--- config.mk ---
export PLATFORM = ihp-sg13g2
export DESIGN_NAME = ccip_mem_read_engine
export DESIGN_NICKNAME = d
export VERILOG_FILES = /design/src/rtl/ccip_mem_read_engine.sv
export SDC_FILE = /design/constraint.sdc
export NUM_CORES = 1
export LEC_CHECK = 0
export ABC_AREA = 1
export BUFFER_PORTS_ARGS = -buffer_cell sg13g2_buf_2
export CELL_PAD_IN_SITES_DETAIL_PLACEMENT = 2
export CELL_PAD_IN_SITES_GLOBAL_PLACEMENT = 2
export CORE_MARGIN = 20
export CORE_UTILIZATION = 32
export DETAILED_ROUTE_END_ITERATION = 6
export GPL_TIMING_DRIVEN = 0
export PLACE_DENSITY = 0.95
export SLEW_MARGIN = 20
export SYNTH_ARGS = -nofsm -noshare
export SYNTH_HDL_FRONTEND = slang
export SYNTH_SLANG_ARGS = --single-unit
--- constraint.sdc ---
create_clock -name clk -period 4.2 [get_ports clk]
set_clock_uncertainty 0.1 [all_clocks]
set_input_delay 0.84 -clock clk [delete_from_list [all_inputs] [get_ports clk]]
set_output_delay 0.84 -clock clk [all_outputs]
set_load 0.05 [all_outputs]
--- src/rtl/ccip_mem_read_engine.sv ---
// CCI-P c0 host-memory read engine: streams tagged single-line reads and folds responses into a 64-bit XOR checksum.
// Optional response watchdog is enabled by defining MEM_READER_TIMEOUT_EN.

module ccip_mem_read_engine #(
    parameter int unsigned MAX_OUTSTANDING = 16,
    parameter int unsigned LEN_W           = 16,
    parameter int unsigned TIMEOUT_CYCLES  = 4096
) (
    input  logic             clk,
    input  logic             reset_n,
    input  logic             start,
    input  logic [41:0]      base_addr,
    input  logic [LEN_W-1:0] num_lines,
    input  logic             c0_tx_alm_full,
    output logic             c0_req_valid,
    output logic [41:0]      c0_req_addr,
    output logic [15:0]      c0_req_mdata,
    input  logic             c0_rsp_valid,
    input  logic [15:0]      c0_rsp_mdata,
    input  logic [511:0]     c0_rsp_data,
    output logic             busy,
    output logic             done,
    output logic             error,
    output logic [63:0]      checksum,
    output logic [LEN_W-1:0] lines_rcvd
);

    localparam int unsigned TAG_W   = $clog2(MAX_OUTSTANDING);
    localparam int unsigned ADDR_W  = 42;
    localparam int unsigned MDATA_W = 16;
    localparam int unsigned WORD_W  = 64;
    localparam int unsigned WORDS   = 512 / WORD_W;

    localparam logic [1:0] ST_IDLE  = 2'd0;
    localparam logic [1:0] ST_RUN   = 2'd1;
    localparam logic [1:0] ST_DRAIN = 2'd2;
    localparam logic [1:0] ST_DONE  = 2'd3;

    logic [1:0]                 state_q;
    logic [1:0]                 state_d;
    logic [ADDR_W-1:0]          base_q;
    logic [LEN_W-1:0]           len_q;
    logic [LEN_W-1:0]           issued_q;
    logic [MAX_OUTSTANDING-1:0] bitmap_q;
    logic [MAX_OUTSTANDING-1:0] bitmap_d;

    logic              start_c;
    logic              active_c;
    logic              issue_c;
    logic              accept_c;
    logic              stray_c;
    logic              timeout_c;
    logic              rsp_hi_zero_c;
    logic [TAG_W-1:0]  issue_tag_c;
    logic [TAG_W-1:0]  rsp_tag_c;
    logic [WORD_W-1:0] fold_c;

    assign issue_tag_c   = issued_q[TAG_W-1:0];
    assign rsp_tag_c     = c0_rsp_mdata[TAG_W-1:0];
    assign rsp_hi_zero_c = (c0_rsp_mdata[MDATA_W-1:TAG_W] == '0);
    assign active_c      = (state_q == ST_RUN) || (state_q == ST_DRAIN);
    assign start_c       = (state_q == ST_IDLE) && start;

    // Only a live tag of the current run is accepted; anything else is flagged.
    assign accept_c = c0_rsp_valid && active_c && rsp_hi_zero_c && bitmap_q[rsp_tag_c];
    assign stray_c  = c0_rsp_valid && !accept_c;

    always_comb begin
        fold_c = '0;
        for (int i = 0; i < int'(WORDS); i++) begin
            fold_c = fold_c ^ c0_rsp_data[i*WORD_W +: WORD_W];
        end
    end

`ifdef MEM_READER_TIMEOUT_EN
    localparam int unsigned TO_W = $clog2(TIMEOUT_CYCLES + 1);

    logic [TO_W-1:0] to_cnt_q;
    logic            to_run_c;

    // Watchdog counts while reads are outstanding and no response makes progress.
    assign to_run_c  = active_c && (bitmap_q != '0) && !accept_c;
    assign timeout_c = to_run_c && (to_cnt_q == TO_W'(TIMEOUT_CYCLES - 1));

    always_ff @(posedge clk or negedge reset_n) begin
        if (!reset_n) begin
            to_cnt_q <= '0;
        end else if (!active_c || accept_c || timeout_c) begin
            to_cnt_q <= '0;
        end else if (to_run_c) begin
            to_cnt_q <= to_cnt_q + TO_W'(1);
        end
    end
`else
    logic unused_timeout_cfg;
    assign unused_timeout_cfg = ^32'(TIMEOUT_CYCLES);
    assign timeout_c          = 1'b0;
`endif

    // Next state and issue decision; issue sees the bitmap before this cycle's clear.
    always_comb begin
        state_d = state_q;
        issue_c = 1'b0;
        case (state_q)
            ST_IDLE: begin
                if (start) begin
                    state_d = (num_lines == '0) ? ST_DONE : ST_RUN;
                end
            end
            ST_RUN: begin
                issue_c = !c0_tx_alm_full && (issued_q < len_q) &&
                          !bitmap_q[issue_tag_c] && !timeout_c;
                if (issued_q == len_q) begin
                    state_d = ST_DRAIN;
                end
            end
            ST_DRAIN: begin
                if (lines_rcvd == len_q) begin
                    state_d = ST_DONE;
                end
            end
            ST_DONE: begin
                state_d = ST_IDLE;
            end
            default: begin
                state_d = ST_IDLE;
            end
        endcase
        if (timeout_c) begin
            state_d = ST_DONE;
        end
    end

    always_comb begin
        bitmap_d = bitmap_q;
        if (accept_c) begin
            bitmap_d[rsp_tag_c] = 1'b0;
        end
        if (issue_c) begin
            bitmap_d[issue_tag_c] = 1'b1;
        end
        if (timeout_c) begin
            bitmap_d = '0;
        end
    end

    always_ff @(posedge clk or negedge reset_n) begin
        if (!reset_n) begin
            state_q <= ST_IDLE;
        end else begin
            state_q <= state_d;
        end
    end

    // Datapath, request port and status registers.
    always_ff @(posedge clk or negedge reset_n) begin
        if (!reset_n) begin
            base_q       <= '0;
            len_q        <= '0;
            issued_q     <= '0;
            bitmap_q     <= '0;
            c0_req_valid <= 1'b0;
            c0_req_addr  <= '0;
            c0_req_mdata <= '0;
            busy         <= 1'b0;
            done         <= 1'b0;
            error        <= 1'b0;
            checksum     <= '0;
            lines_rcvd   <= '0;
        end else begin
            bitmap_q     <= bitmap_d;
            c0_req_valid <= issue_c;
            busy         <= (state_d == ST_RUN) || (state_d == ST_DRAIN);
            done         <= (state_q == ST_DONE);

            if (start_c) begin
                base_q     <= base_addr;
                len_q      <= num_lines;
                issued_q   <= '0;
                lines_rcvd <= '0;
                checksum   <= '0;
                error      <= 1'b0;
            end

            if (issue_c) begin
                c0_req_addr  <= base_q + ADDR_W'(issued_q);
                c0_req_mdata <= MDATA_W'(issue_tag_c);
                issued_q     <= issued_q + LEN_W'(1);
            end

            if (accept_c) begin
                lines_rcvd <= lines_rcvd + LEN_W'(1);
                checksum   <= checksum ^ fold_c;
            end

            if (stray_c || timeout_c) begin
                error <= 1'b1;
            end
        end
    end

endmodule

# Word level (Yosys, flattened, before mapping)
# Cells that the tools add are included.
dict set report word_totals {
  mem_bits_ro 0
  output_inout_bits 142
  ram_bits 0
  mem_count 0
  inputBits 591
  latchBits 0
  wordCells 82
  regBits 222
}
dict set report op_classes {
  n_div 0
  addsub 3
  n_mux 23
  multipliers 0
  eq_ne 7
  bitwise 11
  order_cmp 5
  n_shift 0
  n_reduce_logical 20
}
# operator n
set op_table {}
lappend op_table {{$xor A64 B64 Y64} 8}
lappend op_table {{$mux W64} 2}
lappend op_table {{$mux W16} 5}
lappend op_table {{$add A42 B16 Y42} 1}
lappend op_table {{$add A16 B1 Y16 const B} 2}
lappend op_table {{$eq A16 B16 Y1} 2}
lappend op_table {{$and A16 B16 Y16} 1}
lappend op_table {{$logic_not A16 Y1} 1}
lappend op_table {{$lt A16 B16 Y1} 1}
lappend op_table {{$not A16 Y16} 1}
lappend op_table {{$or A16 B16 Y16} 1}
lappend op_table {{$logic_not A12 Y1} 1}
lappend op_table {{$lt A4 B5 Y1 const B} 2}
lappend op_table {{$logic_and A1 B1 Y1} 9}
lappend op_table {{$bmux W1 S4} 2}
lappend op_table {{$demux W1 S4} 2}
lappend op_table {{$ge A4 B1 Y1 const B} 2}
lappend op_table {{$mux W2} 4}
lappend op_table {{$pmux W2 S4} 1}
lappend op_table {{$mux W1} 7}
lappend op_table {{$eq A2 B2 Y1 const B} 3}
lappend op_table {{$reduce_bool A2 Y1} 3}
lappend op_table {{$eq A2 B1 Y1 const B} 2}
lappend op_table {{$logic_not A1 Y1} 3}
lappend op_table {{other kinds (2)} 3}

# Depth between registers and ports, before layout
# Gate-level depths: netlist (run 1).
dict set report logic_depth {
  depth_word 9
  mapped_depth 30
  ltp_nobuf 29
}

# Least setup slack after synthesis (run 1)
# Ideal clock, no wire load.
dict set report synth_timing {
  path_type {reg-to-reg}
  startpoint {reg lines_rcvd[0]}
  endpoint {reg lines_rcvd[15]}
  t_arrival_ns 2.031
  path_slack_ns 1.947
  path_stages_with_launch 31
  period_less_slack_ns 2.253
  n_path_buf 1
  required_ns 3.977
  path_cell_list {dfrbpq_1 buf_4 nand2_2 nor2_1 inv_2 nor2_1 inv_1 nor2_1 inv_1 nor2_1 inv_2 nor2_1 inv_1 nor2_1 inv_2 nor2_1 inv_2 nor2_1 inv_1 nor2_1 inv_1 nor2_1 inv_1 nor2_1 inv_2 nor2_2 inv_1 nor2_1 inv_1 a21oi_1 o21ai_1}
}
dict set report synth_via {
  elab_chain_len 2
}
# item line
set synth_lines {}
lappend synth_lines {{from (decl)} 25} ;# output logic [LEN_W-1:0] lines_rcvd
lappend synth_lines {{from (signal assigned)} 192} ;# lines_rcvd <= lines_rcvd + LEN_W'(1);
lappend synth_lines {{$add A16 B1 Y16} 192}
lappend synth_lines {{$mux W16} 191} ;# if (accept_c) begin
# No other way between the ends.
# A chain may end at the register's enable or synchronous reset.

# Worst setup path after layout (run 1)
dict set report layout_timing {
  startpoint {reg issued_q[0]}
  endpoint {reg c0_req_addr[41]}
}
dict set report layout_via {
  elab_chain_len 5
  word_cells_on_any_way 8
  cone_classes {add/sub: 1; order compare: 1; mux: 3; reduce/logical: 3}
}
# item line
set layout_lines {}
lappend layout_lines {{from (decl)} 43} ;# logic [LEN_W-1:0] issued_q;
lappend layout_lines {{from (signal assigned)} 188} ;# issued_q <= issued_q + LEN_W'(1);
lappend layout_lines {{parallel branches: the longest is 5 deep, another holds $add A42 B16 Y42} -}
lappend layout_lines {{to (signal assigned)} 186} ;# c0_req_addr <= base_q + ADDR_W'(issued_q);
lappend layout_lines {{to (decl)} 16} ;# output logic [41:0] c0_req_addr,
# Parallel ways; which one is timed is not known. The select of a mux whose other input is x is not followed.

==> run_results.csv, run 1 <==
group,metric,value,unit
min_path,hold_depth,2,
logic_synthesis,synth-seq-cells,222,
setup_path,path_class,"reg2reg",
sta,tightest_slew,0.371,ns
detailed_routing,drtIter0Drc,1016,
clock_tree,postCtsHoldBufs,0,
setup_path,start_kind,"register",
detailed_routing,wl_metal4,6.62,mm
sta,setup_slack,1.18,ns
detailed_routing,drc_errors,0,
setup_path,end_kind,"register",
placement,place.gp.congestion,0.743,
outcome,status,"finished clean",
logic_synthesis,synth_flop_cell,"dfrbpq_1",
logic_synthesis,synth_top_area_share,39.7,%
placement,portBuffers,719,
layout,drive_above_1_share,30.6,%
clock_tree,cts_tree,"done",
detailed_routing,dr_wl_metal3,49.2,mm
layout,fin_util,43.0,%
floorplanning,die_width,333,um
floorplanning,fp.dieH,333,um
placement,dp_hpwl,104,mm
logic_synthesis,synthTopCellsByArea,"dfrbpq_1 40%, xnor2_1 25%, nand2_1 6.4%",
grt,antenna_found_initial,0,
setup_path,cp_max_fo,8,
sta,slew_viol_final,0,
layout,antenna_cells,0,
pwr,power_leakage,3.15,uW
logic_synthesis,synthCells,1800,
detailed_routing,wl_per_cell,44.4,um
layout,area_delta_synth_final,31.7,%
sta,drv_fanout,0,
clock_tree,postCtsSetupBuffers,0,
logic_synthesis,muxShareOfSynthArea,1.32,%
sta,tns,0,ns
sta,setup_viol,0,
floorplanning,initial_utilization,32.7,%
min_path,hp-class,"reg2reg",
detailed_routing,vias,15900,
grt,grt_overflow,0,
grt,track_usage,13.4,%
pwr,powerDensity,258,mW/mm^2
logic_synthesis,synthDistinctLibCells,33,
sta,finalCritPeriodShare,72.0,%
detailed_routing,ant_nets,0,
clock_tree,post_cts_resized,0,
logic_synthesis,synth_compound_area_share,9.63,%
sta,slew_headroom,85.2,%
clock_tree,cts-root-buf,"buf_16",
placement,dp_cells,2611,
floorplanning,ios,733,
logic_synthesis,synth_most_common_cell,"xnor2_1",
placement,pre_cts_ws,0.952,ns
flow_run,cap_viol_max_count,0,
floorplanning,dieArea,0.111,mm^2
pwr,irDropWorstVdd,8.21,mV
grt,grt_pass1_vias,16900,
floorplanning,nWellTaps,0,
clock_tree,clock_path_buffers,3,
detailed_routing,wl_metal2,60.7,mm
logic_synthesis,avgSynthCellArea,15.2,um^2
sta,hold_viol,0,
layout,final_cells,2645,
logic_synthesis,synth_top_area_cell,"dfrbpq_1",
setup_path,arrival,3.06,ns
floorplanning,rows,76,
logic_synthesis,synth_xor_area_share,29.1,%
logic_synthesis,synth_comb_area_leader,"XOR/XNOR gates",
sta,rsz0062_at_grt,"false",
clock_tree,cts.clk_slew.worst_paths,0.03,ns
logic_synthesis,syn-cell-area,0.0274,mm^2
sta,fin_hold_ws,0.192,ns
setup_path,reg2regPathDepth,26,
clock_tree,cts_buffers,33,
detailed_routing,first_pass_iters,4,
floorplanning,core,0.0840,mm^2
grt,grt_pass1_wl,162,mm
setup_path,worst_ep_required_time,4.24,ns
sta,fmax,331,MHz
grt,grt_max_degree,9,
logic_synthesis,yosys.area_share.simple,14.1,%
sta,period_needed,3.02,ns
logic_synthesis,yosys-top-cells-count,"472 x xnor2_1, 240 x nand2_1, 222 x dfrbpq_1",
clock_tree,clk_latency,0.26,ns
clock_tree,cts_max_level,2,
layout,fin_nets,3237,
detailed_routing,wl,117,mm
detailed_routing,via_per_inst,6.01,
logic_synthesis,ys.warnings.count,1,
logic_synthesis,seq_area_frac_synth,39.7,%
detailed_routing,routed.top_layer,"Metal5",
clock_tree,cts.sinks,222,
## stage by stage
step	area (um^2)	power (uW)
6_report	36100	9310
5_1_grt	36100	9750
2_1_floorplan	27500	6150
3_5_place_dp	34600	7490
3_3_place_gp	34000	7180
4_1_cts	36100	9330
## cell usage in the layout (no fill, tap or decap), types with 18 or more instances in the layout
cell type / netlist / layout
o21ai_1: 180 / 180
dfrbpq_1: 222 / 222
mux2_1: 20 / 20
buf_16: 1 / 34
nand3_1: 55 / 55
a21oi_1: 72 / 72
buf_2: 1 / 720
nor2_1: 115 / 115
xor2_1: 77 / 77
inv_2: 17 / 18
a22oi_1: 24 / 24
inv_1: 136 / 136
nand2_1: 240 / 240
buf_1: 73 / 154
xnor2_1: 472 / 472
## metal layers
layer	GRT usage [%]	vias up
Metal5	0.331	-
Metal4	1.77	28
Metal3	20.1	556
Metal2	32.9	7748
Metal1	-	7559
## power by group
part	switching, uW	internal (uW)
combinational	2200	1270
clock	658	1140
sequential	295	3750
total	3150	6160
## final timing paths
kind / startpoint / endpoint / slack [ns]
min in group asynchronous: reset_n / c0_req_mdata[3] / 1.05
worst max-delay path: issued_q[0] / c0_req_addr[41] / 1.18
max in group asynchronous: reset_n / len_q[4] / 2.05
worst min register to register: state_q[0] / done / 0.19
worst max register to register: issued_q[0] / c0_req_addr[41] / 1.18
worst min-delay path: state_q[0] / done / 0.19
## cell type report
type | instances | area, um^2
fill | 5755 | 47900
sequential | 222 | 10900
buffer | 87 | 831
tie | 12 | 87.1
clock buffer | 33 | 1500
timing repair buffer | 800 | 7110
multi-input combinational | 1337 | 14800
inverter | 153 | 864
clock inverter | 1 | 7.26
## flip-flops by register name (all words and copies together), names as in the netlist, 2 cells and up
| register | count |
|---|---|
| base_q | 42 |
| bitmap_q | 16 |
| c0_req_addr | 42 |
| c0_req_mdata | 4 |
| checksum | 64 |
| issued_q | 16 |
| len_q | 16 |
| lines_rcvd | 16 |
| state_q | 2 |
## kinds of logic after synthesis
kind of cell / Yosys count
flops: 222
compound gates: 283
simple gates: 485
other cells: 1
buf+inv: 240
xor+xnor: 549
mux: 20
## critical path: stages, from the launching register on
cell and delay (ns):
dfrbpq_1 0.21, buf_16 0.09, buf_1 0.21, nand2_2 0.11
o21ai_1 0.22, nand2_2 0.09, nand3_1 0.07, nand3_1 0.10
nand2_2 0.05, nand3_1 0.12, nand2_2 0.06, nand3_1 0.10
nand2_2 0.06, nand2_2 0.05, nand2_2 0.05, nand2_2 0.06
nand2_2 0.06, nand2_2 0.06, nand2_2 0.06, nand4_1 0.11
buf_4 0.13, nor3_2 0.18, nand2_2 0.19, nor2b_2 0.15
nand3_1 0.10, nand3_1 0.07, nand2_2 0.05
Note: power is estimated with default switching activity, not from simulation.
==> inputs of run 2 (changes only) <==
Settings changed: ABC_AREA 1 to 0, CORE_UTILIZATION 32 to 28, PLACE_DENSITY 0.95 to 0.89.
Clock period 4.2 ns to 2.5 ns, I/O delays scaled along.
==> run_results.csv, run 2 <==
group,metric,value,unit
layout,regMostFlops,"checksum",
floorplanning,initial_utilization,28.5,%
clock_tree,cts-root-buf,"buf_16",
logic_synthesis,ys.warnings.count,1,
logic_synthesis,synth_flop_cell,"dfrbpq_1",
layout,final_cell_mix,"746 x buf_2, 515 x xnor2_1, 222 x dfrbpq_1, 213 x buf_1, 185 x o21ai_1",
placement,portBuffers,716,
logic_synthesis,synth_top_area_cell,"dfrbpq_1",
outcome,status,"finished clean",
floorplanning,core,0.0998,mm^2
setup_path,r2r_slack,0.10,ns
grt,track_usage,11.2,%
clock_tree,cts.clk_slew.worst_paths,0.03,ns
layout,fin_nets,3174,
logic_synthesis,synth_comb_area_leader,"XOR/XNOR gates",
detailed_routing,drtIter0Drc,787,
detailed_routing,wl_per_cell,44.3,um
logic_synthesis,synth_compound_area_share,8.64,%
layout,layout_commonest_cell,"buf_2",
flow_run,cap_viol_max_count,0,
detailed_routing,wl_metal2,59.8,mm
placement,pre_cts_ws,-0.632,ns
pwr,irDropWorstVdd,8.46,mV
detailed_routing,dr_wl_metal3,52.6,mm
setup_path,arrival,2.44,ns
setup_path,r2r_end,"c0_req_addr[35]",
setup_path,r2r-start,"issued_q[0]",
clock_tree,cts_tree,"done",
sta,tightest_slew,0.390,ns
min_path,hp-start,"c0_req_addr[16]",
detailed_routing,first_pass_iters,5,
setup_path,cp_max_fo,8,
sta,hold_viol,0,
floorplanning,ios,733,
placement,dp_hpwl,100,mm
setup_path,crit_buf_inv,5,
setup_path,start_kind,"register",
detailed_routing,via_per_inst,5.94,
sta,finalCritPeriodShare,96.0,%
layout,largest_register_ffs,64,
placement,place.gp.congestion,0.718,
sta,fmax,417,MHz
detailed_routing,wl,114,mm
grt,grt_pass1_vias,16700,
floorplanning,rows,83,
sta,setup_slack,0.101,ns
setup_path,end_kind,"register",
grt,grt_pass1_wl,156,mm
logic_synthesis,synth_xor_area_share,30.3,%
clock_tree,clock_path_buffers,3,
logic_synthesis,synthTopCellsByArea,"dfrbpq_1 38%, xnor2_1 26%, o21ai_1 5.9%",
setup_path,path_class,"reg2reg",
clock_tree,cts_max_level,2,
grt,antenna_found_initial,1,
logic_synthesis,synth_most_common_cell,"xnor2_1",
logic_synthesis,yosys-top-cells-count,"515 x xnor2_1, 222 x dfrbpq_1, 185 x o21ai_1",
layout,fin_util,37.5,%
sta,drv_fanout,0,
logic_synthesis,seq_area_frac_synth,38.2,%
setup_path,slowest_stage,"a221oi_1",
logic_synthesis,synth-seq-cells,222,
sta,setup_viol,0,
grt,grt_overflow,0,
sta,slew_headroom,84.4,%
detailed_routing,drc_errors,0,
logic_synthesis,synth_top_area_share,38.2,%
setup_path,crit_family,"compound AO/OA/AOI/OAI gates",
setup_path,path_cells,"buf_8 -> and2_1 -> buf_4 -> a221oi_1 -> o21ai_1 -> a221oi_1 -> or4_1 -> a21oi_2 -> o21ai_1 -> buf_8 -> buf_16 -> buf_2 -> nor3_2 -> xnor2_1 -> a21oi_2",
floorplanning,die_width,359,um
floorplanning,fp.dieH,359,um
layout,antenna_cells,0,
setup_path,cpPeakStageDelay,0.28,ns
layout,reg.largest.list,"checksum (64), base_q (42), c0_req_addr (42)",
clock_tree,clk_latency,0.26,ns
sta,slew_viol_final,0,
floorplanning,dieArea,0.129,mm^2
detailed_routing,ant_nets,0,
setup_path,reg2regPathDepth,15,
grt,grt_max_degree,9,
layout,area_delta_synth_final,31.7,%
floorplanning,nWellTaps,0,
logic_synthesis,synthDistinctLibCells,36,
layout,drive_above_1_share,33.0,%
logic_synthesis,syn-cell-area,0.0285,mm^2
min_path,hold_depth,2,
logic_synthesis,synthCells,1709,
logic_synthesis,avgSynthCellArea,16.7,um^2
detailed_routing,vias,15300,
sta,period_needed,2.40,ns
pwr,powerDensity,393,mW/mm^2
clock_tree,postCtsHoldBufs,0,
min_path,hp-class,"reg2reg",
clock_tree,cts_buffers,33,
logic_synthesis,muxShareOfSynthArea,5.10,%
clock_tree,cts.sinks,222,
detailed_routing,wl_metal4,2.08,mm
pwr,power_leakage,4.10,uW
setup_path,worst_ep_required_time,2.54,ns
min_path,hold_path_end,"c0_req_addr[16]",
logic_synthesis,yosys.area_share.simple,12.2,%
==> run 2: changes by cell type in the layout (fill, tap and decap cells not counted), moves of 43 or more <==
cell,change
a21oi_1,-49
buf_1,+59
xnor2_1,+43
nand2_1,-171
nor2_1,-54
inv_1,-103
==> run 2: cell type report <==
| class | count | area, um^2 |
|---|---|---|
| inverters | 34 | 187 |
| fillers | 6771 | 62400 |
| clock inverters | 1 | 7.26 |
| flip-flops and latches | 222 | 10900 |
| plain buffers | 158 | 1400 |
| clock buffers | 33 | 1500 |
| tie cells | 12 | 87.1 |
| multi-input cells | 1294 | 16000 |
| repair buffers | 828 | 7420 |
==> run 2: metal layers <==
layer	GRT usage [%]	share of wire [%]
Metal2	27.2	52
Metal4	0.0626	1.8
Metal3	18.5	46
Metal5	0	0.0017
==> run 2: through the flow <==
step | TNS, ns | area (um^2) | instances | hold slack, ns | total power (uW)
final | 0 | 37500 | 2582 | 0.204 | 14700
after global routing | -0.00300 | 37500 | 2582 | 0.226 | 15300
after CTS | 0 | 37400 | 2576 | 0.209 | 14700
after detailed placement | -46.57 | 35800 | 2539 | 0.194 | 11500
after global placement | -252.20 | 35000 | 2436 | 0.192 | 11100
after floorplan | 0 | 28500 | 1720 | 0.179 | 9730
==> run 2: what timing repair did <==
| item | 4_1_cts | 5_1_grt |
|---|---|---|
| setup buffers | 3 | 6 |
| resized for setup | 23 | 17 |
| pin swaps | 1 | 8 |
| setup endpoints to repair | 106 | 61 |
==> run 2: how the worst max path moves through the flow <==
| stage | startpoint | endpoint | depth (start not counted) |
|---|---|---|---|
| 5_1_grt | issued_q[4] | c0_req_addr[40] | 17 |
| 3_5_place_dp | issued_q[0] | c0_req_addr[41] | 15 |
| 3_3_place_gp | reset_n | checksum[52] | 1 |
| 4_1_cts | issued_q[0] | issued_q[10] | 14 |
| 2_1_floorplan | lines_rcvd[0] | lines_rcvd[15] | 16 |
| 6_report | issued_q[0] | c0_req_addr[35] | 15 |
==> run 2: cell families (layout without fill, tap and decap cells) <==
family	count (synthesis)	count (layout)
other	1	12
AND/OR/NAND/NOR	381	381
multiplexers	69	69
flip-flops	222	222
XOR/XNOR	594	594
AO/OA/AOI/OAI	250	250
buffers and inverters	192	1054
==> run 2: tightest hold or removal path: stages (launching register included) <==
cell,delay [ns]
dfrbpq_1,0.19
nand2b_1,0.05
o21ai_1,0.04
==> run 2: where the power goes <==
group / internal (uW) / switching, uW
Clock: 1920 / 1120
Sequential: 6060 / 387
Combinational: 2270 / 2960
==> inputs of run 3 (changes only) <==
Settings changed: CORE_MARGIN 20 to 24, SKIP_CTS_REPAIR_TIMING set to 1.
==> run_results.csv, run 3 (synthesis gave the netlist of run 2 again) <==
group,metric,value,unit
detailed_routing,first_pass_iters,5,
detailed_routing,via_per_inst,5.93,
clock_tree,clock_path_buffers,3,
floorplanning,core,0.100,mm^2
layout,regMostFlops,"checksum",
detailed_routing,dr_wl_metal3,48.9,mm
grt,grt_max_degree,9,
sta,period_needed,2.45,ns
detailed_routing,ant_nets,0,
min_path,hp-class,"reg2reg",
floorplanning,die_width,367,um
min_path,hp-start,"c0_req_addr[16]",
grt,grt_pass1_vias,16700,
layout,final_cells,2579,
layout,antenna_cells,0,
setup_path,r2r_end,"c0_req_addr[22]",
setup_path,path_cells,"buf_8 -> and2_1 -> buf_4 -> a221oi_1 -> buf_2 -> o21ai_1 -> a221oi_1 -> buf_2 -> or4_1 -> a21oi_2 -> o21ai_1 -> buf_8 -> buf_16 -> buf_1 -> nor3_2 -> xnor2_1 -> a21oi_2",
setup_path,start_kind,"register",
setup_path,path_class,"reg2reg",
detailed_routing,wl_per_cell,44.7,um
clock_tree,cts_tree,"done",
layout,fin_nets,3171,
min_path,hold_depth,2,
grt,antenna_found_initial,0,
floorplanning,nWellTaps,0,
setup_path,slowest_stage,"or4_1",
min_path,hold_path_end,"c0_req_addr[16]",
setup_path,cpPeakStageDelay,0.23,ns
setup_path,reg2regPathDepth,17,
layout,fin_util,37.5,%
sta,hold_viol,0,
layout,layout_commonest_cell,"buf_2",
layout,reg.largest.list,"checksum (64), base_q (42), c0_req_addr (42)",
grt,track_usage,10.7,%
pwr,power_leakage,4.10,uW
outcome,status,"finished clean",
floorplanning,ios,733,
placement,dp_cells,2537,
clock_tree,cts_buffers,33,
detailed_routing,wl,115,mm
setup_path,cp_max_fo,8,
detailed_routing,drtIter0Drc,805,
sta,tightest_slew,0.400,ns
clock_tree,cts-root-buf,"buf_16",
layout,final_cell_mix,"750 x buf_2, 515 x xnor2_1, 222 x dfrbpq_1, 207 x buf_1, 185 x o21ai_1",
placement,dp_hpwl,100,mm
clock_tree,cts.sinks,222,
flow_run,cap_viol_max_count,0,
clock_tree,clk_latency,0.26,ns
layout,drive_above_1_share,33.2,%
setup_path,arrival,2.49,ns
floorplanning,initial_utilization,28.5,%
grt,grt_pass1_wl,156,mm
clock_tree,cts_max_level,2,
setup_path,r2r_slack,0.05,ns
sta,fmax,408,MHz
setup_path,worst_ep_required_time,2.54,ns
clock_tree,cts.clk_slew.worst_paths,0.03,ns
setup_path,end_kind,"register",
sta,setup_slack,0.0469,ns
placement,portBuffers,716,
setup_path,r2r-start,"issued_q[0]",
sta,drv_fanout,0,
setup_path,crit_family,"buffers and inverters",
pwr,total_power,14700,uW
sta,slew_viol_final,0,
placement,pre_cts_ws,-0.739,ns
floorplanning,dieArea,0.135,mm^2
placement,place.gp.congestion,0.695,
pwr,irDropWorstVdd,10.4,mV
sta,setup_viol,0,
detailed_routing,vias,15300,
layout,area_delta_synth_final,31.7,%
floorplanning,fp.dieH,367,um
layout,largest_register_ffs,64,
sta,fin_hold_ws,0.197,ns
grt,grt_overflow,0,
detailed_routing,drc_errors,0,
sta,finalCritPeriodShare,98.1,%
pwr,powerDensity,392,mW/mm^2
detailed_routing,wl_metal2,63.0,mm
floorplanning,rows,83,
sta,slew_headroom,84.0,%
detailed_routing,wl_metal4,2.95,mm
setup_path,crit_buf_inv,7,
-- run 3: how the worst max path moves through the flow --
stage | start | endpoint | slack, ns | depth (start not counted)
floorplan | lines_rcvd[0] | lines_rcvd[15] | 0.33 | 16
global placement | reset_n | checksum[47] | -1.23 | 1
detailed placement | c0_rsp_mdata[0] | checksum[62] | -0.74 | 11
CTS | issued_q[0] | c0_req_addr[0] | -0.59 | 15
global route | issued_q[0] | c0_req_addr[22] | -0.04 | 17
finish | issued_q[0] | c0_req_addr[22] | 0.05 | 17
-- run 3: worst min-delay path: cells and delay by family (launching register included) --
kind	cells	cell delay [ns]
AOI/OAI and AO/OA	1	0.04
DFF	1	0.18
and+or+nand+nor	1	0.04
-- run 3: final cells by class --
cell class	instances	area (um^2)
repair buffers	825	7410
plain buffers	158	1390
multi-input cells	1294	16000
tie cells	12	87.1
fillers	6793	62500
inverters	34	192
clock buffers	33	1500
clock inverters	1	7.26
flip-flops and latches	222	10900
-- run 3: power by group --
group,total [uW],internal (uW),switching [uW]
clock,3030,1920,1110
combinational,5240,2260,2980
sequential,6430,6060,368
total,14700,10200,4450
-- run 3: routing by layer --
metal   up-vias  track usage, %  part of all wire (%)
Metal4       10           0.310                   2.6
Metal5        -           0.104                  0.33
Metal3      350            16.4                    42
Metal2     7412            27.2                    55
Metal1     7532               -                     -
-- run 3: metrics by stage --
stage                     instance area [um^2]  setup TNS [ns]
after floorplan                          28500               0
after global placement                   35000         -251.33
after detailed placement                 35800          -56.78
after CTS                                37300          -39.78
after global routing                     37500          -0.143
final                                    37500               0
